===== src/rtl/instr_fetcher.sv =====
// Instruction fetch stage: one-outstanding icache requester with a 2-bit BHT
// branch predictor feeding a single-entry output register toward the decoder.
module instr_fetcher #(
  parameter logic [31:0] RESET_PC  = 32'h0,
  parameter int          BHT_IDX_W = 4
) (
  input  logic        clk,
  input  logic        rst,
  input  logic        rdy,
  output logic        icache_req,
  output logic [31:0] icache_addr,
  input  logic        icache_valid,
  input  logic [31:0] icache_data,
  output logic [31:0] instr,
  output logic [31:0] instr_pc,
  output logic        instr_valid,
  output logic        is_jump_instr,
  output logic        jump_prediction,
  input  logic        stall_IF,
  input  logic        rob_flush,
  input  logic [31:0] rob_target_pc,
  input  logic        br_update,
  input  logic [31:0] br_pc,
  input  logic        br_taken
);

  localparam int BHT_N = 1 << BHT_IDX_W;
  localparam logic [6:0] OP_JAL    = 7'b1101111;
  localparam logic [6:0] OP_JALR   = 7'b1100111;
  localparam logic [6:0] OP_BRANCH = 7'b1100011;

  typedef enum logic [1:0] {FETCH, WAIT, DISCARD} state_e;

  state_e      state_q;
  logic [31:0] pc_q;
  logic [31:0] instr_q;
  logic [31:0] instr_pc_q;
  logic        instr_valid_q;
  logic        is_jump_q;
  logic        pred_q;
  logic [1:0]  bht_q [BHT_N];

  logic [31:0] nextPc_d;
  logic        isJump_d;
  logic        predTaken_d;
  logic [31:0] jImm;
  logic [31:0] bImm;
  logic [1:0]  bhtCtr;
  logic        handoff;
  logic        issueReq;
  logic [BHT_IDX_W-1:0] brIdx;
  logic        unusedBrPc;

  assign handoff  = instr_valid_q & ~stall_IF;
  assign issueReq = (state_q == FETCH) & rdy & ~rst & ~rob_flush
                    & (~instr_valid_q | ~stall_IF);
  assign brIdx      = br_pc[BHT_IDX_W+1:2];
  assign unusedBrPc = ^{br_pc[31:BHT_IDX_W+2], br_pc[1:0]};

  assign icache_req      = issueReq;
  assign icache_addr     = pc_q;
  assign instr           = instr_q;
  assign instr_pc        = instr_pc_q;
  assign instr_valid     = instr_valid_q;
  assign is_jump_instr   = is_jump_q;
  assign jump_prediction = pred_q;

  // Predecode the returning word against the PC it was fetched from.
  always_comb begin
    jImm   = {{11{icache_data[31]}}, icache_data[31], icache_data[19:12],
              icache_data[20], icache_data[30:21], 1'b0};
    bImm   = {{19{icache_data[31]}}, icache_data[31], icache_data[7],
              icache_data[30:25], icache_data[11:8], 1'b0};
    bhtCtr      = bht_q[pc_q[BHT_IDX_W+1:2]];
    isJump_d    = 1'b0;
    predTaken_d = 1'b0;
    nextPc_d    = pc_q + 32'd4;
    case (icache_data[6:0])
      OP_JAL: begin
        isJump_d    = 1'b1;
        predTaken_d = 1'b1;
        nextPc_d    = pc_q + jImm;
      end
      OP_JALR: isJump_d = 1'b1;
      OP_BRANCH: begin
        isJump_d = 1'b1;
        if (bhtCtr[1]) begin
          predTaken_d = 1'b1;
          nextPc_d    = pc_q + bImm;
        end
      end
      default: ;
    endcase
  end

  always_ff @(posedge clk) begin
    if (rst) begin
      state_q       <= FETCH;
      pc_q          <= RESET_PC;
      instr_q       <= 32'h0;
      instr_pc_q    <= 32'h0;
      instr_valid_q <= 1'b0;
      is_jump_q     <= 1'b0;
      pred_q        <= 1'b0;
    end else if (rdy) begin
      if (handoff) instr_valid_q <= 1'b0;
      if (rob_flush) begin
        // A flush while a response is still owed must swallow that response.
        pc_q          <= rob_target_pc;
        instr_valid_q <= 1'b0;
        if (state_q != FETCH && !icache_valid) state_q <= DISCARD;
        else                                   state_q <= FETCH;
      end else begin
        case (state_q)
          FETCH: if (issueReq) state_q <= WAIT;
          WAIT: if (icache_valid) begin
            instr_q       <= icache_data;
            instr_pc_q    <= pc_q;
            instr_valid_q <= 1'b1;
            is_jump_q     <= isJump_d;
            pred_q        <= predTaken_d;
            pc_q          <= nextPc_d;
            state_q       <= FETCH;
          end
          DISCARD: if (icache_valid) state_q <= FETCH;
          default: state_q <= FETCH;
        endcase
      end
    end
  end

  // Saturating counters; same-cycle lookups see the value before this update.
  always_ff @(posedge clk) begin
    if (rst) begin
      for (int i = 0; i < BHT_N; i++) bht_q[i] <= 2'b01;
    end else if (rdy && br_update) begin
      if (br_taken) begin
        if (bht_q[brIdx] != 2'b11) bht_q[brIdx] <= bht_q[brIdx] + 2'b01;
      end else begin
        if (bht_q[brIdx] != 2'b00) bht_q[brIdx] <= bht_q[brIdx] - 2'b01;
      end
    end
  end

endmodule


===== config.mk =====
export PLATFORM = ihp-sg13g2
export DESIGN_NAME = instr_fetcher
export DESIGN_NICKNAME = d
export VERILOG_FILES = /design/src/rtl/instr_fetcher.sv
export SDC_FILE = /design/constraint.sdc
export NUM_CORES = 1
export LEC_CHECK = 0
export BUFFER_PORTS_ARGS = -buffer_cell sg13g2_buf_2
export CAP_MARGIN = 20
export CORE_ASPECT_RATIO = 1.2
export CORE_MARGIN = 20
export CORE_UTILIZATION = 25
export DETAILED_ROUTE_END_ITERATION = 8
export GPL_ROUTABILITY_DRIVEN = 0
export GPL_TIMING_DRIVEN = 0
export PLACE_DENSITY = 0.44
export SLEW_MARGIN = 5
export SYNTH_ARGS = -nofsm -noshare
export SYNTH_HDL_FRONTEND = slang
export SYNTH_SLANG_ARGS = --single-unit

===== constraint.sdc =====
create_clock -name clk -period 1.9 [get_ports clk]
set_clock_uncertainty 0.05 [all_clocks]
set_input_delay 0.19 -clock clk [delete_from_list [all_inputs] [get_ports clk]]
set_output_delay 0.19 -clock clk [all_outputs]
set_load 0.01 [all_outputs]

; After elaboration in Yosys (flattened, before gate mapping)
; Memory sizes are Yosys's and may differ from the RTL's. A register that Yosys moved wholly into a read port is not among the register bits.
; Cells that the tools add are included.
[totals]
ff_bits = 101
mem_bits_rw = 32
mem_bits_ro = 0
latchBits = 0
out_inout_bits = 100
n_memories = 1
[memory_table]
columns = memory, words, word_bits, read_ports, rd_ports_with_merged_regs, write_ports, line_no
row1 = bht_q, 16, 2, 2, 1, 16, 41  ; logic [1:0] bht_q [BHT_N];
[op_classes]
muxes = 35
n_bitwise = 11
n_shift = 0
n_eq_ne = 8
div = 0
n_reduce_logical = 14
n_addsub = 5
multipliers = 0
n_lt_le_gt_ge = 0
[ops]
columns = cell, count
row1 = $mux 32, 4
row2 = $add 32x32->32, 2
row3 = $pmux 32 s2, 1
row4 = $add 32x3->32 const B, 1
row5 = $eq 7x7->1 const B, 3
row6 = $mux 1, 19
row7 = $mux 2, 6
row8 = $mux 4, 3
row9 = $reduce_bool 2->1, 4
row10 = $reduce_and 3->1, 2
row11 = $and 1x1->1, 5
row12 = $not 1->1, 4
row13 = $pmux 2 s2, 1
row14 = $reduce_and 4->1, 1
row15 = $reduce_or 2->1, 2
row16 = $ne 3x1->1 const B, 1
row17 = $ne 3x3->1 const B, 1
row18 = $reduce_or 3->1, 1
row19 = $add 2x1->2 const B, 1
row20 = $eq 2x1->1 const B, 1
row21 = $eq 2x2->1 const B, 1
row22 = $logic_and 1x1->1, 2
row23 = $logic_not 2->1, 1
row24 = $ne 2x2->1 const B, 1
row25 = 4 further kinds, 5

; Depth between registers and ports, before layout
; Gate-level depths: netlist of run 1.
; An unclocked memory read counts as a cell.
[logic_depth]
depth_word = 10
depth_mapped = 15
mapped_depth_nobuf = 11

; Worst setup path before layout of run 1
; Ideal clock, no wire load.
[synth_path]
kind = flip-flop to flip-flop
startpoint = register pc_q[2], in the netlist icache_addr[2]
endpoint = register pc_q[25], in the netlist icache_addr[25]
period_less_slack_ns = 2.039
required_ns = 1.711
path_stages_with_launch = 14
path_slack_ns = -0.139
t_arrival_ns = 1.851
path_cell_list = dfrbpq_1 -> buf_8 -> a22oi_1 -> or2_1 -> a221oi_1 -> and4_1 -> o21ai_1 -> and4_1 -> nor4_2 -> or2_1 -> buf_8 -> mux2_1 -> and4_1 -> nor4_1
[synth_via]
elab_chain_cells = 6
elab_cells_between_ends = 8
[synth_lines]
columns = element, line_no
row1 = from (decl), 35  ; logic [31:0] pc_q;
row2 = from (signal assigned), 109  ; pc_q <= rob_target_pc;
row3 = from (signal assigned), 122  ; pc_q <= nextPc_d;
row4 = $add 32x3->32 / $add 32x32->32 (equally long branches), "77, 89"
row5 = $mux 32, 87  ; if (bhtCtr[1]) begin
row6 = $pmux 32 s2 *, 78  ; case (icache_data[6:0])
row7 = $mux 32 *, 116  ; WAIT: if (icache_valid) begin
row8 = $mux 32 *, 114  ; case (state_q)
row9 = $mux 32 *, 107  ; if (rob_flush) begin
; Every way passes the cells marked *; elsewhere a longest branch is shown, timed or not. The select of a mux whose other input is x is not followed.
; A chain may end at the register's enable or synchronous reset.

; Worst setup path after layout of run 1
[layout_path]
startpoint = register pc_q[2], in the netlist icache_addr[2]
endpoint = register pc_q[31], in the netlist icache_addr[31]
; The elaborated chain is that of the path after synthesis.

==> results.cfg, run 1 <==
[outcome]
status = finished with violations
violations = max-fanout violations, negative setup slack

[finish]
num_antenna_cells = 0
multi_input_area_um2 = 11700
drive_above_1_share = 0.231
layoutNonFillerInstCount = 2047
nets = 2143
area_growth_pct = 43.1
fin_area_um2 = 27900
regArea_um2 = 6730
fillCellCount = 5142

[power]
ir_worst_vdd_uv = 17800
p_per_area_nw_per_um2 = 377
pwr-share-seq = 0.383
clkPwrFrac = 0.486
internal_power_uw = 8290
p_leak_uw = 3.22
power_frac_comb = 0.131
p_sw_frac = 0.210
power.switching_uw = 2200

[clock_tree]
clock_sinks = 137
cts_buffers = 49
clk_latency_ps = 300
cts_tree = done
htreeDepth = 5
cts.path.max_buffers = 3
cts.root.buffer_cell = buf_16
path_clk_slew_ps = 20

[synthesis]
yosysWarnings = 1
ys_ff_latch = 137
synth_cell_types = 36
synthCells = 1441
seq_area_frac_synth = 0.345
syn_area_per_cell_um2 = 13.5
synth_top_flop_cell = dfrbpq_1
syn_area_um2 = 19500

[route]
wl_metal2_mm = 38.0
firstDrtPassIters = 5
wire_per_inst_um = 38.5
vias_per_cell = 6.38
ant_nets = 0
num_vias = 13054
postRouteWirelength_mm = 78.8
wl_metal4_mm = 6.19
top_layer = Metal5
drc_errors = 0
dr_wl_metal3_mm = 34.3
drtIter0Drc = 1077

[die]
start_util = 0.253
chipHeight_um = 346
rows = 80
core_region_area_um2 = 76900
dieArea_um2 = 102000
taps = 0
die_w_um = 295
pin_count = 204

[sta]
rsz0062_at_grt = true
fin_tns_setup_ps = -7620
timing.fmax_mhz = 444
fin_crit_sh = 1.19
fin_ws_ps = -353
fin_crit_ps = 2250
maxSlewViolCount = 0
hold_viol_final = 0
worst_slew_pin_slew_ps = 643
drv_fanout = 1
relSlewSlack = 0.744
setup_viol = 35

[placement]
numPortBuffers = 164
dp_hpwl_mm = 63.2
place_inst = 1844
placed_area_um2 = 22800

[worst_setup_path]
r2r_end = icache_addr[31]
cp.required_ps = 2030
critPathMaxStageDelay_ps = 210
critPathKind = flip-flop to flip-flop
rrSetupSlack_ps = -350
ff2ff_path_depth = 17
critPathMostFrequentCell = buf_2
worst-path-max-fanout = 5
crit_path_start = icache_addr[2]
slowest_stage = dfrbpq_2
crit_path_start_kind = flip-flop
crit_chain = buf_2 -> or2_1 -> a221oi_1 -> buf_2 -> o21ai_1 -> and4_1 -> o21ai_1 -> buf_2 -> buf_8 -> buf_1 -> buf_8 -> and3_2 -> a22oi_1 -> or2_1 -> a221oi_1 -> nor3_2 -> or3_1
worstPathArrival_ps = 2380
timing.rr.start = icache_addr[2]
critPathCaptureType = flip-flop

[global_route]
antenna_found_initial = 0
grt_pass1_wl_mm = 109
grt_overflow = 0
grt_pass1_vias = 12721
grt_max_degree = 17
grt_use_total = 0.0998

[flow_run]
drv_cap = 0

[min_path]
min_to = instr[22]
hp-start = icache_data[22]
whs_path_depth = 3
hold_class = primary input to flip-flop
==> critical path: cells and delay by family (launching register included) <==
kind            cells  cell delay [ps]
compound gates      5              560
buf+inv             6              580
flops               1              210
simple gates        6              730
==> cells in the mapped netlist (22+ instances only) <==
cell	number	area share
buf_1	111	0.041
a221oi_1	47	0.035
nor4_1	26	0.015
nor2_1	126	0.047
a21oi_1	156	0.073
inv_1	41	0.011
a21o_1	26	0.017
nand3_1	35	0.016
nand2b_1	27	0.013
dfrbpq_1	137	0.34
o21ai_1	89	0.041
a22oi_1	33	0.018
and2_1	25	0.012
mux2_1	28	0.026
nand2_1	235	0.088
xnor2_1	49	0.037
nor3_1	58	0.027
nor2b_1	22	0.010
or2_1	29	0.014
==> kinds of logic (layout without fill, tap and decap cells) <==
group	after synthesis	count (layout)	synth area share
buf+inv	186	656	0.0761
mux	42	42	0.0535
flops	137	137	0.345
simple gates	652	652	0.287
xor+xnor	70	70	0.0522
other cells	1	137	0.000373
compound gates	353	353	0.186
==> layout by cell type, fill, tap and decap left out, types with 28 or more instances in the layout <==
cell,synthesis,final
a221oi_1,47,47
buf_2,21,229
nor3_1,58,50
inv_1,41,47
a21oi_1,156,134
buf_16,0,63
nand3_1,35,35
xnor2_1,49,49
dfrbpq_1,137,127
buf_1,111,239
tiehi,1,137
o21ai_1,89,89
or2_1,29,29
nor2_1,126,102
buf_4,5,28
mux2_1,28,28
a22oi_1,33,33
buf_8,8,40
nand2_1,235,222
==> state kept, by name (all words and copies together), names as in the netlist, named ones only <==
| signal | flops |
|---|---|
| icache_addr | 32 |
| state_q | 2 |
| jump_prediction | 1 |
| bht_q | 32 |
| instr | 32 |
| instr_valid | 1 |
| is_jump_instr | 1 |
| instr_pc | 32 |
==> stage by stage <==
| step | total power [uW] | setup WS, ps | hold WS [ps] | util |
|---|---|---|---|---|
| 2_1_floorplan | 4750 | -89.5 | 237 | - |
| 3_3_place_gp | 5180 | -931 | 236 | 0.286 |
| 3_5_place_dp | 5240 | -1150 | 239 | 0.296 |
| 4_1_cts | 10500 | -403 | 5.17 | 0.351 |
| 5_1_grt | 10800 | -499 | 9.22 | 0.362 |
| 6_report | 10500 | -353 | 55.1 | 0.362 |
==> repair_timing <==
item / CTS / global route
hold endpoints to repair: 6 / 1
setup endpoints to repair: 137 / 127
gates cloned: 0 / 0
setup buffers: 105 / 51
hold buffers: 6 / 1
pin swaps: 103 / 90
gates resized for setup: 215 / 101
==> metal layers <==
layer,vias to the layer above,GRT usage
Metal2,6151,0.236
Metal3,648,0.159
Metal1,6222,-
Metal5,-,0.000341
Metal4,33,0.0116
==> power by group through the flow <==
stage	Clock [uW]	Sequential (uW)	Combinational, uW
floorplan	0	4040	712
global placement	0	4030	1140
detailed placement	0	4040	1200
CTS	5160	4010	1320
global route	5310	4020	1490
finish	5100	4020	1380
==> worst max-delay path by stage <==
stage | endpoint | slack, ps | cells after the start
after floorplan | icache_addr[21] | -90 | 13
after global placement | icache_addr[18] | -930 | 11
after detailed placement | flip-flop | -1150 | 15
after CTS | icache_addr[30] | -400 | 18
after global routing | icache_addr[26] | -500 | 16
final | icache_addr[31] | -350 | 17
==> layout make-up <==
type                       instances  area share
sequential                       137       0.242
inverter                          41     0.00834
clock inverter                     9     0.00176
timing repair buffer             420       0.161
multi-input combinational       1117       0.421
clock buffer                      50      0.0801
buffer                           136      0.0509
tie                              137      0.0357
Note: power is estimated with default switching activity, not from simulation.
==> run 2, diff against run 1 <==
--- a/config.mk
+++ b/config.mk
@@ -14,6 +14,7 @@
 export GPL_ROUTABILITY_DRIVEN = 0
 export GPL_TIMING_DRIVEN = 0
 export PLACE_DENSITY = 0.44
+export SKIP_LAST_GASP = 1
 export SLEW_MARGIN = 5
 export SYNTH_ARGS = -nofsm -noshare
 export SYNTH_HDL_FRONTEND = slang
==> run 2 against run 1 <==
  * The run still ends with max-fanout violations, negative setup slack unresolved
  * First-iteration DRC count decreased by 6.0%
  * Total power increased by 0.35%
  * Core utilization increased by 0.46 points
  * Hold slack improved by 31 ps
  * Cell area increased by 1.3%
  * Critical path type unchanged
  * Sequential cell count unchanged
==> results.cfg, run 2 (synthesis results as in run 1) <==
[finish]
drive_above_1_share = 0.230
final_cell_mix = buf_1 (239), buf_2 (231), nand2_1 (222)
area_growth_pct = 45.0
fillCellCount = 5098
layout_commonest_cell = buf_1
num_antenna_cells = 0
layoutNonFillerInstCount = 2067
nets = 2163
post-route-util = 0.367

[clock_tree]
clk_latency_ps = 320
path_clk_slew_ps = 20
cts.root.buffer_cell = buf_16
cts_buffers = 49
clock_sinks = 137
cts_tree = done
htreeDepth = 5
cts.path.max_buffers = 3

[route]
drtIter0Drc = 1012
postRouteWirelength_mm = 79.2
wire_per_inst_um = 38.3
drc_errors = 0
vias_per_cell = 6.34
firstDrtPassIters = 4
num_vias = 13101
ant_nets = 0

[worst_setup_path]
worstPathArrival_ps = 2470
ff2ff_path_depth = 18
critPathTopFamily = buffers and inverters
worst-path-max-fanout = 8
critPathKind = flip-flop to flip-flop
timing.rr.start = icache_addr[10]
slowest_stage = dfrbpq_2
r2r_end = icache_addr[29]
crit_chain = buf_16 -> xnor2_1 -> nor3_2 -> a221oi_1 -> buf_2 -> nand2_2 -> o21ai_1 -> buf_2 -> and4_1 -> nor4_2 -> buf_2 -> or2_2 -> buf_16 -> buf_16 -> buf_8 -> mux2_1 -> or2_1 -> nand3_1
crit_path_start_kind = flip-flop
critPathMaxStageDelay_ps = 210
cp.required_ps = 2050
critPathBufInv = 7
critPathCaptureType = flip-flop
cp.depth = 18
rrSetupSlack_ps = -420

[power]
p_per_area_nw_per_um2 = 373
clkPwrFrac = 0.484
ir_worst_vdd_uv = 17900
internal_power_uw = 8320
p_sw_frac = 0.210
p_leak_uw = 3.21
power_frac_comb = 0.134
power.switching_uw = 2210
power.total_uw = 10500
pwr-share-seq = 0.381

[outcome]
violations = max-fanout violations, negative setup slack
status = finished with violations

[global_route]
grt_pass1_vias = 12741
grt_overflow = 0
antenna_found_initial = 0
grt_max_degree = 17
grt_pass1_wl_mm = 109
grt_use_total = 0.0999

[flow_run]
drv_cap = 0

[placement]
place_inst = 1844
place_ws_ps = -1150
numPortBuffers = 164
dp_hpwl_mm = 63.2

[min_path]
hold_class = primary input to flip-flop
whs_path_depth = 3
min_to = instr[15]
hp-start = icache_data[15]

[die]
core_region_area_um2 = 76900
chipHeight_um = 346
start_util = 0.253
taps = 0
die_w_um = 295
pin_count = 204
dieArea_um2 = 102000
rows = 80

[sta]
drv_fanout = 1
fin_ws_ps = -423
hold_viol_final = 0
rsz0062_at_grt = true
timing.fmax_mhz = 430
fin_crit_sh = 1.22
fin_crit_ps = 2320
worst_slew_pin_slew_ps = 617
relSlewSlack = 0.754
setup_viol = 35
maxSlewViolCount = 0
==> run 2: worst max-delay path by stage <==
stage	startpoint	end	slack (ps)
finish	icache_addr[10]	icache_addr[29]	-420
global placement	icache_data[6]	icache_addr[18]	-930
global route	icache_addr[21]	icache_addr[30]	-530
detailed placement	flip-flop	flip-flop	-1150
CTS	icache_addr[2]	icache_addr[30]	-400
floorplan	icache_addr[7]	icache_addr[21]	-90
==> run 2: power groups by stage <==
stage	sequential (uW)	combinational, uW	clock (uW)
2_1_floorplan	4040	712	0
3_3_place_gp	4030	1140	0
3_5_place_dp	4040	1200	0
4_1_cts	4010	1320	5160
5_1_grt	4020	1530	5330
6_report	4020	1410	5100
==> run 2: layout make-up <==
type / instances / area, um2 / share of cell area
buffer: 133 / 1380 / 0.0489
clock buffer: 50 / 2230 / 0.0791
clock inverter: 9 / 49.0 / 0.00174
inverter: 41 / 232 / 0.00823
multi-input combinational: 1117 / 11700 / 0.416
sequential: 137 / 6730 / 0.239
tie: 137 / 994 / 0.0353
timing repair buffer: 443 / 4860 / 0.172
==> run 2: routing by layer <==
layer	vias up	part of all wire	routed length (um)	track usage
Metal4	31	0.083	6590	0.0114
Metal1	6263	-	-	-
Metal3	644	0.43	34400	0.159
Metal5	-	0.0037	290	0.000341
Metal2	6163	0.48	37900	0.237
==> run 2: through the flow <==
step                      setup TNS [ps]  hold WS [ps]  cell area (um2)
after CTS                          -6750          5.17            27000
after detailed placement         -114780           239            22800
final                              -7860          86.1            28200
after global placement            -55910           236            22000
after global routing              -11220          1.89            28200
after floorplan                     -359           237            20500
==> run 2: what timing repair did <==
action,4_1_cts,5_1_grt
pin swaps,101,84
setup endpoints to repair,137,92
hold endpoints to repair,6,21
resized for setup,211,111
hold buffers,6,21
setup buffers,105,52
==> run 2: worst min-delay path, cell delays in order <==
cell and delay (ps):
buf_2 100, nand2_1 50, a21oi_1 50
